[src/rtl/serial_adder_if.sv]
// rtl/serial_adder_if.sv - start/result handshake bundle for serial_adder
// master drives the request and operands; slave returns status and result.
interface serial_adder_if #(
  parameter int WIDTH = 8
) ();
  logic             start;
  logic [WIDTH-1:0] a;
  logic [WIDTH-1:0] b;
  logic             cin;
  logic             sub;
  logic             ready;
  logic             done;
  logic [WIDTH-1:0] sum;
  logic             cout;
  logic             ovf;

  modport master (
    output start, a, b, cin, sub,
    input  ready, done, sum, cout, ovf
  );

  modport slave (
    input  start, a, b, cin, sub,
    output ready, done, sum, cout, ovf
  );
endinterface

[src/rtl/serial_adder.sv]
// rtl/serial_adder.sv - digit-serial adder/subtractor, DIGIT bits per clock, LSB first
// Result registers only change on the final digit so sum never shows partial shifting.
module serial_adder #(
  parameter int WIDTH = 8,
  parameter int DIGIT = 1
) (
  input  logic          clk,
  input  logic          rst,
  serial_adder_if.slave bus
);

  localparam int STEPS = WIDTH / DIGIT;
  localparam int CNT_W = (STEPS > 1) ? $clog2(STEPS) : 1;
  localparam logic [CNT_W-1:0] LAST = CNT_W'(STEPS - 1);

  typedef enum logic [1:0] {
    IDLE = 2'd0,
    RUN  = 2'd1,
    DONE = 2'd2
  } state_t;

  state_t           state_q, state_d;
  logic [WIDTH-1:0] a_q, a_d;
  logic [WIDTH-1:0] b_q, b_d;
  logic [WIDTH-1:0] acc_q, acc_d;
  logic [WIDTH-1:0] sum_q, sum_d;
  logic             carry_q, carry_d;
  logic             cout_q, cout_d;
  logic             ovf_q, ovf_d;
  logic [CNT_W-1:0] cnt_q, cnt_d;

  logic [DIGIT:0]   dsum;
  logic [WIDTH-1:0] acc_shift;
  logic             last_digit;
  logic             msb_a, msb_b, msb_r;

  assign dsum = {1'b0, a_q[DIGIT-1:0]} + {1'b0, b_q[DIGIT-1:0]} + {{DIGIT{1'b0}}, carry_q};
  assign last_digit = (cnt_q == LAST);

  // Same-sign operands producing an opposite-sign result is carry-into-MSB xor carry-out.
  assign msb_a = a_q[DIGIT-1];
  assign msb_b = b_q[DIGIT-1];
  assign msb_r = dsum[DIGIT-1];

  generate
    if (DIGIT == WIDTH) begin : g_one_step
      assign acc_shift = dsum[DIGIT-1:0];
    end else begin : g_multi_step
      assign acc_shift = {dsum[DIGIT-1:0], acc_q[WIDTH-1:DIGIT]};
    end
  endgenerate

  always_ff @(posedge clk) begin
    if (rst) begin
      state_q <= IDLE;
      a_q     <= '0;
      b_q     <= '0;
      acc_q   <= '0;
      sum_q   <= '0;
      carry_q <= 1'b0;
      cout_q  <= 1'b0;
      ovf_q   <= 1'b0;
      cnt_q   <= '0;
    end else begin
      state_q <= state_d;
      a_q     <= a_d;
      b_q     <= b_d;
      acc_q   <= acc_d;
      sum_q   <= sum_d;
      carry_q <= carry_d;
      cout_q  <= cout_d;
      ovf_q   <= ovf_d;
      cnt_q   <= cnt_d;
    end
  end

  always_comb begin
    state_d = state_q;
    case (state_q)
      IDLE:    if (bus.start) state_d = RUN;
      RUN:     if (last_digit) state_d = DONE;
      DONE:    state_d = IDLE;
      default: state_d = IDLE;
    endcase
  end

  always_comb begin
    a_d     = a_q;
    b_d     = b_q;
    acc_d   = acc_q;
    sum_d   = sum_q;
    carry_d = carry_q;
    cout_d  = cout_q;
    ovf_d   = ovf_q;
    cnt_d   = cnt_q;
    case (state_q)
      IDLE: begin
        if (bus.start) begin
          a_d     = bus.a;
          b_d     = bus.sub ? ~bus.b : bus.b;
          carry_d = bus.sub ? 1'b1 : bus.cin;
          acc_d   = '0;
          cnt_d   = '0;
        end
      end
      RUN: begin
        a_d     = a_q >> DIGIT;
        b_d     = b_q >> DIGIT;
        acc_d   = acc_shift;
        carry_d = dsum[DIGIT];
        cnt_d   = cnt_q + CNT_W'(1);
        if (last_digit) begin
          sum_d  = acc_shift;
          cout_d = dsum[DIGIT];
          ovf_d  = (msb_a ~^ msb_b) & (msb_r ^ msb_a);
        end
      end
      default: begin
      end
    endcase
  end

  always_comb begin
    bus.ready = (state_q == IDLE);
    bus.done  = (state_q == DONE);
    bus.sum   = sum_q;
    bus.cout  = cout_q;
    bus.ovf   = ovf_q;
  end

endmodule

[src/flat_wrapper.sv]
// flat-port wrapper written by rule: the top's interface ports become plain ports
module serial_adder_flat 
#(
  parameter int WIDTH = 8,
  parameter int DIGIT = 1
)
  (clk, rst, bus_start, bus_a, bus_b, bus_cin, bus_sub, bus_ready, bus_done, bus_sum, bus_cout, bus_ovf);
  serial_adder_if #(.WIDTH(WIDTH)) bus_i ();
  input  logic clk;
  input  logic rst;
  input wire logic [$bits(bus_i.start)-1:0] bus_start;
  input wire logic [$bits(bus_i.a)-1:0] bus_a;
  input wire logic [$bits(bus_i.b)-1:0] bus_b;
  input wire logic [$bits(bus_i.cin)-1:0] bus_cin;
  input wire logic [$bits(bus_i.sub)-1:0] bus_sub;
  output wire logic [$bits(bus_i.ready)-1:0] bus_ready;
  output wire logic [$bits(bus_i.done)-1:0] bus_done;
  output wire logic [$bits(bus_i.sum)-1:0] bus_sum;
  output wire logic [$bits(bus_i.cout)-1:0] bus_cout;
  output wire logic [$bits(bus_i.ovf)-1:0] bus_ovf;
  assign bus_i.start = bus_start;
  assign bus_i.a = bus_a;
  assign bus_i.b = bus_b;
  assign bus_i.cin = bus_cin;
  assign bus_i.sub = bus_sub;
  assign bus_ready = bus_i.ready;
  assign bus_done = bus_i.done;
  assign bus_sum = bus_i.sum;
  assign bus_cout = bus_i.cout;
  assign bus_ovf = bus_i.ovf;
  serial_adder #(.WIDTH(WIDTH), .DIGIT(DIGIT)) u_core (.clk(clk), .rst(rst), .bus(bus_i));
endmodule
[config.mk]
export PLATFORM = ihp-sg13g2
export DESIGN_NAME = serial_adder_flat
export DESIGN_NICKNAME = d
export VERILOG_FILES = /design/src/rtl/serial_adder_if.sv /design/src/rtl/serial_adder.sv /design/src/flat_wrapper.sv
export SDC_FILE = /design/constraint.sdc
export NUM_CORES = 1
export LEC_CHECK = 0
export BUFFER_PORTS_ARGS = -buffer_cell sg13g2_buf_2
export CAP_MARGIN = 20
export CORE_MARGIN = 25
export CORE_UTILIZATION = 25
export DETAILED_ROUTE_END_ITERATION = 10
export SLEW_MARGIN = 20
export SYNTH_ARGS = -nofsm -noshare
export SYNTH_HDL_FRONTEND = slang
export SYNTH_SLANG_ARGS = --single-unit
[constraint.sdc]
create_clock -name clk -period 1.4 [get_ports clk]
set_clock_uncertainty 0.2 [all_clocks]
set_input_delay 0.21 -clock clk [delete_from_list [all_inputs] [get_ports clk]]
set_output_delay 0.21 -clock clk [all_outputs]
set_load 0.02 [all_outputs]
After elaboration in Yosys (flattened, before gate mapping)
Cells that the tools add are included.
- output and inout port bits: 12
- word-level logic and storage cells: 41
- bits in registers: 40
- bits of input ports: 21
- add/subtract/negate cells: 3
- bitwise operators: 4
- multiplexer cells: 15
- reductions and logical operators: 5
- eq/ne operators: 5
- operator list (cell ; count):
    8-bit case mux with 2 select lines ; 3
    8-bit two-way mux ; 4
    8-bit NOT ; 1
    3-bit case mux with 2 select lines ; 1
    2-bit AND reduction ; 3
    2-bit two-way mux ; 2
    2-bit case mux with 2 select lines ; 1
    3-bit by 1-bit adder with 3-bit output, second input constant ; 1
    3-bit equality test, second input constant ; 1
    3-bit two-way mux ; 1
    1-bit by 1-bit adder with 2-bit output ; 1
    2-bit by 1-bit adder with 2-bit output ; 1
    2-bit by 1-bit equality test with 1-bit output, second input constant ; 1
    2-bit equality test, second input constant ; 1
    2-bit logical NOT ; 1
    1-bit two-way mux ; 2
    2-bit by 1-bit inequality test with 1-bit output, second input constant ; 1
    2-bit inequality test, second input constant ; 1
    1-bit case mux with 2 select lines ; 1
    2-bit nonzero test ; 1
    1-bit AND ; 1
    1-bit bitwise XNOR ; 1
    1-bit bitwise XOR ; 1

Depth between registers and ports, before layout
Gate-level depths: netlist of the first run.
- word-level depth: 4
- depth in mapped cells: 7
- depth with buffers taken out: 4

Least setup slack after synthesis of the first run
No wires, ideal clock.
- path type: register to register
- from: register u_core.state_q[0]
- to: register u_core.cout_q, in the netlist u_core.bus.cout
- period minus slack after synthesis: 1088 ps
- path buffers: 2
- arrival: 763 ps
- stages on the path, launching flop included: 7
- required time: 1074 ps
- slack: 312 ps
- cell sequence: dfrbpq_1 > buf_8 > nand4_1 > nand2b_2 > buf_8 > nor2_2 > nor3_2
- word-level cells in the longest chain between the ends: 2
- ends and longest elaborated chain (element ; RTL line ; source):
    start, declared ; serial_adder.sv:22 ; state_t state_q, state_d;
    start signal, assigned ; serial_adder.sv:65 ; state_q <= state_d;
    2-bit by 1-bit equality test with 1-bit output ; serial_adder.sv:96 ; case (state_q)
    2-bit AND reduction (no line) ; n/a ;
    end signal, assigned ; serial_adder.sv:71 ; cout_q <= cout_d;
    end, declared ; serial_adder.sv:28 ; logic cout_q, cout_d;
No other way between the ends.
A chain may end at the register's enable or synchronous reset.

Worst setup path in the final report of the first run
- from: register u_core.state_q[0]
- to: register u_core.a_q[5]
- word-level cells in the longest chain between the ends: 3
- elaborated cells on any way between the ends: 6
- those cells by class: eq/ne: 2; mux: 1; reduce/logical: 3
- ends and longest elaborated chain (element ; RTL line ; source):
    2-bit by 1-bit equality test with 1-bit output / 2-bit logical NOT (equally long branches) ; serial_adder.sv:96 ;
    2-bit nonzero test (no line) / 2-bit inequality test (equally long branches) ; n/a ;
    2-bit AND reduction (no line) ; n/a ;
    end signal, assigned ; serial_adder.sv:56 ; a_q <= '0;
    end signal, assigned ; serial_adder.sv:66 ; a_q <= a_d;
    end, declared ; serial_adder.sv:23 ; logic [WIDTH-1:0] a_q, a_d;
Parallel ways exist; a longest one is shown, timed or not.

==> impl_results.md, run 1 <==
* Run status: completed
* Slew at the pin closest to its max-slew limit at 0.1828 ns
* Top-level I/O count at 33
* Vias in the first global route at roughly 1600
* Power Dens Cells at approximately 520 mW/mm^2
* Main combinational cell family by area after synthesis: simple AND/OR/NAND/NOR gates
* CP Launch Point: u_core.state_q[0]$_SDFFE_PP0P_
* Largest net degree at the start of global routing at 9
* Slowest cell on the critical path: dfrbpq_1
* CTS root buf: buf_4
* H-tree depth at 3
* Vias at 1583
* Part of the power in combinational logic at 8.4%
* CP most frequent cell: buf_1
* Number of I/O port buffers at 32
* Initial antenna violation count at 0
* Syn. warnings at 1
* CP endpoint kind: flip-flop
* Int Pwr at 1.885 mW
* First-pass GRT wire length at 10300 microns
* Compound-cell area share of the yosys netlist at 9.781%
* XOR/XNOR share of the synthesized area at between 3 and 4%
* Core footprint at ~0.014 sq mm
* Placed cell area at between 0.004 and 0.005 sq mm
* Share of layout cells above drive strength 1 at 21.31%
* RR Startpoint: u_core.state_q[0]$_SDFFE_PP0P_
* RePlAce Congestion at 0.4771
* Hold WC Path Type: input port to flip-flop
* Max-capacitance violation count at 0
* Core Util, Final at 30.91%
* Crit path kind: flip-flop to flip-flop
* Final Cell Area at 0.004364 sq mm
* Hold slack at 0.06900 ns
* DP Cell Count at 293
* Tap Count at 0
* Max-slew violations at 0
* Reg2reg end: u_core.a_q[5]$_SDFFE_PP0P_
* Post-synthesis simple-gate area fraction at 22.76%
* Clk slew on worst S/H paths at 0.04 ns
* Total power at 2.257 mW
* HP Start: bus_a[7]
* TNS Setup at 0 ns
* Initial Util at 25.97%
* Worst reg2reg setup slack at 0.09 ns
* Hold depth at 4
* DR WL/cell at about 21 microns
* Die Span Y at 171.1 microns
* Leakage power at 620.9 nW
* Dpl hpwl at 5072 microns
* CTS tree: built
* Clock Latency Late Sink at 0.22 ns
* Register area share after synthesis at a little over half
* Overall Global Routing Usage at 3.205%
* Slew margin rel. at 92.71%
* Fill count at a little under 1000
* Startpoint types: flip-flop
* CTS Buf Count at 9
* Vias per cell at 5.190
* Pre-Repair DR Iteration Count at 4
* Mapped cell area at 0.003667 sq mm
* Setup Viol. Count Final at 0
* Post-synth cell types at 28
* Post-synthesis mux area share at under 10%
* Register Area at 0.001912 sq mm
* Period minus WS final at about 1.3 ns
* Critical path peak fanout at 8
* RSZ-0062 raised after global routing: no
* Sw frac at 16.42%
* Overflow after GRT at 0
* Seq pwr share at a little over two thirds
* Layout Nets at between 300 and 400
* Yosys reg bits at 39
* Fmax at 0.7655 GHz
* Sink Count at 39
* Crit path largest cell delay at 0.26 ns
* Core Rows at 31
* Max-fanout violation count at 0
* Clk pwr share at a little over a fifth
* 1st-iter DRT viols at ~100
* Detailed Route WL at roughly 6500 microns
* Longest Clk Path Bufs at 2
* DR DRC count at 0
* Chip width at 171.1 microns
* Final worst setup slack at roughly 0.094 ns
* VDD IR max at 3312 uV
* Switching power at 0.3706 mW
* Syn avg cell area at between 15 and 20 sq um
* Commonest non-fill, non-tap cell in the layout: nor2_1
* Crit share post-route at 93.31%
* Routed Antenna Nets at 0
* Die area at 0.02928 sq mm
* Crit path DAT at between 1 and 1.5 ns
* Worst EP required at 1.28 ns
* Syn Inst Count at approximately 220
* Crit-path cells: buf_1 -> inv_1 -> a21oi_2 -> buf_1 -> nor2_1 -> nor3_1
* ANT cells at 0
* Most frequent cells in the layout: nor2_1 (43), tiehi (39), dfrbpq_1 (38)
* Area occupied by multi-input gates at 0.001484 sq mm
* Non-filler cells, final at slightly above 300
* Hold Vio Cnt, Final at 0
* Layout area overhead at 19.00%
* DP Worst Slack at about 0.11 ns
* Endpoint, Worst Hold: u_core.a_q[7]$_SDFFE_PP0P_
* Reg2Reg Depth at 6
==> area by class of cell <==
class,instances,area share (%)
Inverter,13,1.663
Multi-Input combinational cell,149,34.01
Sequential cell,39,43.83
Clock inverter,1,0.1247
Timing Repair Buffer,55,10.89
Tie cell,39,6.486
Clock buffer,9,2.994
==> routing by layer <==
| metal | track usage (%) | wire, microns | up-vias |
|---|---|---|---|
| Metal2 | 8.665 | 3700 | 680 |
| Metal3 | 4.619 | 2717 | 14 |
| Metal4 | 0 | 77 | 0 |
| Metal1 | - | - | 889 |
| Metal5 | 0 | 0 | - |
==> power groups by stage <==
stage                     clock, mW  sequential [mW]  combinational (mW)
after floorplan                   0             1.59               0.147
after global placement            0             1.60               0.183
after detailed placement          0             1.60               0.186
after CTS                     0.505             1.58               0.189
after global routing          0.544             1.59               0.214
final                         0.483             1.58               0.190
==> worst max path at each step <==
stage / end / slack (ns)
global route: u_core.a_q[5]$_SDFFE_PP0P_ / 0.03
global placement: u_core.a_q[6]$_SDFFE_PP0P_ / 0.18
floorplan: u_core.bus.cout$_SDFFE_PP0P_ / 0.31
finish: u_core.a_q[5]$_SDFFE_PP0P_ / 0.09
CTS: bus_ready / 0.04
detailed placement: u_core.a_q[5]$_SDFFE_PP0P_ / 0.11
==> sequential cells by signal (all words and copies together) (netlist names) <==
signal / count
u_core.cnt_q: 3
u_core.carry_q: 1
u_core.bus.cout: 1
u_core.b_q: 8
u_core.state_q: 2
u_core.a_q: 8
u_core.bus.ovf: 1
u_core.bus.sum: 8
u_core.acc_q: 7
==> cell families after synthesis <==
kind of cell | count (synthesis)
other cells | 1
compound gates | 35
xor+xnor | 10
buf+inv | 28
mux | 8
simple gates | 96
flops | 39
==> cell usage after synthesis <==
cell type / count / area, sq um
nand2b_2: 1 / 14.52
nor3_2: 3 / 48.99
and3_1: 1 / 12.70
a21oi_2: 1 / 14.52
a22oi_1: 17 / 184.4
mux2_1: 8 / 145.2
dfrbpq_1: 39 / 1911
nor2b_2: 2 / 25.40
buf_1: 7 / 50.80
a221oi_1: 1 / 14.52
nor2_1: 43 / 312.1
nand2_2: 8 / 87.09
xnor2_1: 9 / 130.6
buf_4: 2 / 29.03
buf_8: 4 / 94.35
buf_2: 2 / 18.14
nand4_1: 1 / 10.89
inv_2: 1 / 7.258
xor2_1: 1 / 14.52
nor3_1: 17 / 154.2
tiehi: 1 / 7.258
a21oi_1: 10 / 90.72
nand3b_1: 1 / 12.70
nor2b_1: 6 / 54.43
o21ai_1: 6 / 54.43
nor2_2: 2 / 21.77
inv_1: 12 / 65.32
nand2_1: 11 / 79.83
==> timing repair <==
item / CTS / global route
resized for setup: 1 / 1
pin swaps: 0 / 1
hold buffers: 1 / 0
setup buffers: 0 / 1
setup endpoints to repair: 1 / 2
endpoints found under the hold margin: 4 / 0
==> critical path, delay by kind of cell (launching register included) <==
kind	cells	cell delay, ns
DFF	1	0.26
and+or+nand+nor	2	0.19
AOI/OAI and AO/OA	1	0.07
buffers and inverters	3	0.45
(Power assumes the default switching activity.)
==> run 2, diff against run 1 <==
--- a/config.mk
+++ b/config.mk
@@ -10,6 +10,7 @@
 export CORE_MARGIN = 25
 export CORE_UTILIZATION = 25
 export DETAILED_ROUTE_END_ITERATION = 10
+export PLACE_DENSITY_LB_ADDON = 0.25
 export SLEW_MARGIN = 20
 export SYNTH_ARGS = -nofsm -noshare
 export SYNTH_HDL_FRONTEND = slang
==> run 2 against run 1 <==
Worst setup slack improved by 0.090 ns; sequential share of layout area increased by 0.10 points; combinational power about the same; first-iteration DRC count decreased by 51%; sequential power about the same; sequential cell count unchanged.
==> impl_results.md, run 2 (synthesized netlist as in run 1, its figures left out) <==
* Run status: completed
* CTS root buf: buf_4
* Largest net degree at the start of global routing at 9 (unchanged)
* Metal4 GRT Util at 0% (unchanged)
* Slew margin rel. at 89.82% (-2.9 points)
* Fmax at 0.8223 GHz (+7.4%)
* Share of layout cells above drive strength 1 at 20.07% (-1.2 points)
* VDD IR max at 5473 uV (+65%)
* Crit path kind: flip-flop to output pin
* Startpoint types: flip-flop
* CP Launch Point: u_core.state_q[0]$_SDFFE_PP0P_
* Period minus WS final at 1.216 ns (-0.09022 ns)
* Core Util, Final at 30.81% (-0.10 points)
* CP Buf/Inv Count at 2 (-1)
* Routed Antenna Nets at 0 (unchanged)
* Leakage power at 617.4 nW (-0.57%)
* First-pass GRT wire length at 10790 microns (+4.7%)
* 1st-iter DRT viols at 50 (-51%)
* Top-level I/O count at 33 (unchanged)
* Vias in the first global route at 1751 (+8.5%)
* Post-CTS sizing at 0 (-1)
* Chip width at 171.1 microns (unchanged)
* Detailed Route WL at 6561 microns (+1.0%)
* Metal3 track demand over resource at 5.569% (+0.95 points)
* Max-slew violations at 0 (unchanged)
* DR WL/cell at 21.58 microns (+1.3%)
* CTS Buf Count at 9 (unchanged)
* Longest Clk Path Bufs at 2 (unchanged)
* Layer with the highest usage: Metal2
* Layout Nets at 326 (-0.31%)
* HP Start: bus_a[3]
* DR DRC count at 0 (unchanged)
* Worst EP required at 0.99 ns (-0.29 ns)
* Crit path largest cell delay at 0.23 ns (-0.03 ns)
* Slowest cell on the critical path: dfrbpq_1
* Clk slew on worst S/H paths at 0.04 ns (about the same)
* Critical path peak fanout at 7 (-1)
* Core footprint at 0.01412 sq mm (unchanged)
* Slew at the pin closest to its max-slew limit at 0.2554 ns (+0.07256 ns)
* Setup Viol. Count Final at 0 (unchanged)
* Initial Util at 25.97% (unchanged)
* Crit share post-route at 86.87% (-6.4 points)
* Clock Latency Late Sink at 0.23 ns (about the same)
* Commonest non-fill, non-tap cell in the layout: nor2_1
* Pre-Repair DR Iteration Count at 4 (unchanged)
* Die Span Y at 171.1 microns (unchanged)
* Max-capacitance violation count at 0 (unchanged)
* RR Startpoint: u_core.state_q[0]$_SDFFE_PP0P_
* Vias at 1571 (-0.76%)
* Crit-path cells: buf_1 -> nor2_1 -> buf_2
* Overall Global Routing Usage at 3.361% (+0.16 points)
* Layout area overhead at 18.60%
* Max-fanout violation count at 0 (unchanged)
* TNS Setup at 0 ns (unchanged)
* Overflow after GRT at 0 (unchanged)
* Hold_buf cts at 1 (unchanged)
* Core Rows at 31 (unchanged)
* H-tree depth at 3 (unchanged)
* RSZ-0062 raised after global routing: no
* Sink Count at 39 (unchanged)
* CTS tree: built
* Post-CTS Setup Bufs at 0 (unchanged)
* Initial antenna violation count at 0 (unchanged)
* Dpl hpwl at 5216 microns (+2.8%)
* ANT cells at 0 (unchanged)
* Die area at 0.02928 sq mm (unchanged)
* Hold WC Path Type: input port to flip-flop
* Family with the most delay on the worst path: buffers and inverters
* Vias per cell at 5.168 (-0.43%)
* DP Worst Slack at 0.1335 ns (+0.02666 ns)
* Metal2 Resource Use GR at 8.152% (-0.51 points)
* CP endpoint kind: output pin
* Hold Vio Cnt, Final at 0 (unchanged)
* Number of I/O port buffers at 32 (unchanged)
* Tap Count at 0 (unchanged)
* Most frequent cells in the layout: nor2_1 (43), dfrbpq_1 (39), tiehi (39)
* RePlAce Congestion at 0.4723 (-1.0%)
* Crit path DAT at 0.81 ns (-0.38 ns)
* Final worst setup slack at 0.1839 ns (+0.09022 ns)
* Power Dens Cells at 518.4 mW/mm^2 (+0.24%)
[run 2: cell types whose count changed in the layout (fill, tap and decap cells not counted)]
cell and delta:
dfrbpq_2 -1, dfrbpq_1 +1, buf_1 +2, buf_2 -3
[run 2: cell type report]
type	instances	area, sq um
Clock buffer	9	130.6
Clock inverter	1	5.443
Fill cell	986	9769
Inverter	13	72.58
Multi-Input combinational cell	149	1484
Sequential cell	39	1911
Tie cell	39	283.0
Timing Repair Buffer	54	462.7
[run 2: path summary, 6_finish.rpt]
path / end / slack, ns / depth (start not counted)
worst min register to register: u_core.bus.sum[4]$_SDFFE_PP0P_ / 0.10 / 2
worst max-delay path: bus_ready / 0.18 / 3
worst min-delay path: u_core.a_q[3]$_SDFFE_PP0P_ / 0.07 / 4
worst max register to register: u_core.bus.ovf$_SDFFE_PP0P_ / 0.19 / 5
[run 2: metal layers]
metal	wire [microns]	share of wire (%)
Metal5	0	0
Metal4	45	0.69
Metal3	3052	47
Metal2	3462	53
[run 2: per-stage QoR]
| step | power (mW) | cells | hold WS, ns | instance area [sq um] |
|---|---|---|---|---|
| final | 2.255 | 304 | 0.06696 | 4349 |
| after global routing | 2.357 | 304 | 0.06301 | 4349 |
| after CTS | 2.282 | 304 | 0.05430 | 4349 |
| after detailed placement | 1.789 | 293 | 0.09080 | 4197 |
| after global placement | 1.787 | 293 | 0.08896 | 4197 |
| after floorplan | 1.741 | 255 | 0.07410 | 3943 |
[run 2: tightest hold or removal path, delay by kind of cell]
kind	cells	cell delay, ns
simple gates	2	0.08
mux	1	0.11
buf+inv	1	0.06
[run 2: power by group]
group	internal, mW	total [mW]	switching (mW)
clock	0.237	0.484	0.246
combinational	0.0853	0.189	0.104
sequential	1.56	1.58	0.0201
==> run 3, diff against run 2 <==
--- a/config.mk
+++ b/config.mk
@@ -8,7 +8,7 @@
 export BUFFER_PORTS_ARGS = -buffer_cell sg13g2_buf_2
 export CAP_MARGIN = 20
 export CORE_MARGIN = 25
-export CORE_UTILIZATION = 25
+export CORE_UTILIZATION = 30
 export DETAILED_ROUTE_END_ITERATION = 10
 export PLACE_DENSITY_LB_ADDON = 0.25
 export SLEW_MARGIN = 20
==> run 3 against run 2 <==
First-iteration DRC count is 44% higher; sequential power hardly changed; register-to-register slack hardly changed; hold slack worse by 0.0049 ns; via count is 1.5% lower; routed wire length is 2.9% lower; sequential share of layout area is 0.073 points lower; final area is 0.17% higher; largest cell class unchanged; highest routed layer unchanged.
==> impl_results.md, run 3 (synthesized netlist as in run 1, its figures left out) <==
* CP endpoint kind: output pin
* Top-level I/O count at 33 (unchanged)
* Max-capacitance violation count at 0 (unchanged)
* Vias at 1548 (-1.5%)
* Metal4 wire len at 28 microns (-38%)
* Largest net degree at the start of global routing at 9 (unchanged)
* Startpoint types: flip-flop
* H-tree depth at 3 (unchanged)
* Hold WC Path Type: input port to flip-flop
* Register Area at 0.001911 sq mm (unchanged)
* Tap Count at 0 (unchanged)
* Metal3 WL post-DR at 2623 microns (-14%)
* DP Cell Count at 293 (unchanged)
* Run status: completed
* Initial Util at 31.52% (+5.5 points)
* CP most frequent cell: buf_2
* Layout area overhead at 18.80%
* Pre-Repair DR Iteration Count at 4 (unchanged)
* Chip width at 160.6 microns (-6.2%)
* CTS root buf: buf_4
* Reg2reg end: u_core.bus.sum[7]$_SDFFE_PP0P_
* Core Rows at 28 (-9.7%)
* Crit-path cells: buf_2 -> buf_2 -> nor2_1 -> buf_2
* DR DRC count at 0 (unchanged)
* Non-filler cells, final at 304 (unchanged)
* Power Dens Cells at 520.6 mW/mm^2 (+0.44%)
* Hold Vio Cnt, Final at 0 (unchanged)
* Sink Count at 39 (unchanged)
* Layout Nets at 326 (unchanged)
* Detailed Route WL at 6373 microns (-2.9%)
* Fill count at 787 (-20%)
* Crit path kind: flip-flop to output pin
* Post-CTS Setup Bufs at 0 (unchanged)
* CTS Buf Count at 9 (unchanged)
* Most frequent cells in the layout: nor2_1 (43), dfrbpq_1 (39), tiehi (39)
* Setup Viol. Count Final at 0 (unchanged)
* Crit path DAT at 0.87 ns (+0.06 ns)
* DR WL/cell at 20.96 microns (-2.9%)
* Core Util, Final at 37.45% (+6.6 points)
* Critical path peak fanout at 8 (+1)
* Period minus WS final at 1.281 ns (+0.06488 ns)
* Max-slew violations at 0 (unchanged)
* Seq pwr share at 69.8% (-0.4 points)
* Endpoint, Worst Hold: u_core.a_q[2]$_SDFFE_PP0P_
* CTS tree: built
* Clk slew on worst S/H paths at 0.04 ns (about the same)
* Initial antenna violation count at 0 (unchanged)
* Die area at 0.02578 sq mm (-12%)
* Clk pwr share at 21.9% (+0.4 points)
* Worst reg2reg setup slack at 0.18 ns (about the same)
* Die Span Y at 160.6 microns (-6.2%)
* Sw frac at 16.84% (+0.45 points)
* Longest Clk Path Bufs at 2 (unchanged)
* Overflow after GRT at 0 (unchanged)
* Crit share post-route at 91.50% (+4.6 points)
* Leakage power at 461.8 nW (-25%)
* Slowest cell on the critical path: dfrbpq_1
* ANT cells at 0 (unchanged)
* Worst EP required at 0.99 ns (about the same)
* Share of layout cells above drive strength 1 at 21.38% (+1.3 points)
* Metal2 WL at 3721 microns (+7.5%)
* Overall Global Routing Usage at 3.570% (+0.21 points)
* Core footprint at 0.01163 sq mm (-18%)
* Switching power at 0.3820 mW (+3.4%)
* RSZ-0062 raised after global routing: no
* Commonest non-fill, non-tap cell in the layout: nor2_1
* Reg2Reg Depth at 6 (+1)
* Dpl hpwl at 4959 microns (-4.9%)
* Routed Antenna Nets at 0 (unchanged)
* RR Startpoint: u_core.state_q[0]$_SDFFE_PP0P_
* TNS Setup at 0 ns (unchanged)
* Slew margin rel. at 88.02% (-1.8 points)
* Vias per cell at 5.092 (-1.5%)
* 1st-iter DRT viols at 72 (+44%)
* Vias in the first global route at 1623 (-7.3%)
* Clock Latency Late Sink at 0.23 ns (about the same)
* Slew at the pin closest to its max-slew limit at 0.3005 ns (+0.04511 ns)
* Part of the power in combinational logic at 8.4% (about the same)
* Hold depth at 4 (unchanged)
* RePlAce Congestion at 0.4786 (+1.3%)
* VDD IR max at 4358 uV (-20%)
* Max-fanout violation count at 0 (unchanged)
* CP Launch Point: u_core.state_q[0]$_SDFFE_PP0P_
* Area occupied by multi-input gates at 0.001484 sq mm (unchanged)
* Fmax at 0.7806 GHz (-5.1%)
* Int Pwr at 1.886 mW (about the same)
* HP Start: bus_a[2]
* First-pass GRT wire length at 10120 microns (-6.1%)
* Crit path largest cell delay at 0.23 ns (about the same)
* Number of I/O port buffers at 32 (unchanged)
## run 3: cell count changes in the layout (fill, tap and decap cells not counted)
cell,before,now
buf_1,19,15
buf_2,34,38
## run 3: metal layers
metal	global-route usage (%)	vias up	part of all wire [%]
Metal2	9.405	653	58
Metal4	0	0	0.44
Metal1	-	887	-
Metal3	5.338	8	41
Metal5	0	-	0
## run 3: power groups by stage
stage	sequential (mW)	clock (mW)	combinational [mW]
finish	1.58	0.496	0.190
global route	1.58	0.565	0.214
CTS	1.58	0.515	0.189
detailed placement	1.60	0	0.186
global placement	1.60	0	0.186
floorplan	1.59	0	0.147
## run 3: what timing repair did
action,in CTS,in global routing
hold endpoints to repair,2,0
setup endpoints to repair,0,1
hold buffers,1,0
resized for setup,0,2
## run 3: cell type report
class                      count  area share [%]
clock buffer                   9           2.999
timing repair buffer          54           10.79
clock inverter                 1          0.1249
tie                           39           6.497
sequential                    39           43.86
multi-input combinational    149           34.07
inverter                      13           1.666
## run 3: critical path: cells and delay by family (launching register included)
| family | cells | cell delay, ns |
|---|---|---|
| DFF | 1 | 0.23 |
| and+or+nand+nor | 1 | 0.06 |
| buffers and inverters | 3 | 0.36 |
## run 3: worst max path at each step
stage                                               to  slack, ns  depth (start not counted)
after floorplan           u_core.bus.cout$_SDFFE_PP0P_       0.31                          6
after global placement     u_core.carry_q$_SDFFE_PP0P_       0.16                          5
after detailed placement   u_core.carry_q$_SDFFE_PP0P_       0.16                          5
after CTS                                    bus_ready      0.002                          4
after global routing                         bus_ready       0.03                          4
final                                        bus_ready       0.12                          4
## run 3: per-stage QoR
step	hold WS (ns)	setup WS [ns]	total power, mW	area (sq um)
after floorplan	0.07410	0.3116	1.741	3943
after global placement	0.08720	0.1606	1.785	4200
after detailed placement	0.09168	0.1631	1.786	4200
after CTS	0.05528	0.002233	2.286	4353
after global routing	0.04703	0.03379	2.364	4356
final	0.06205	0.1190	2.268	4356
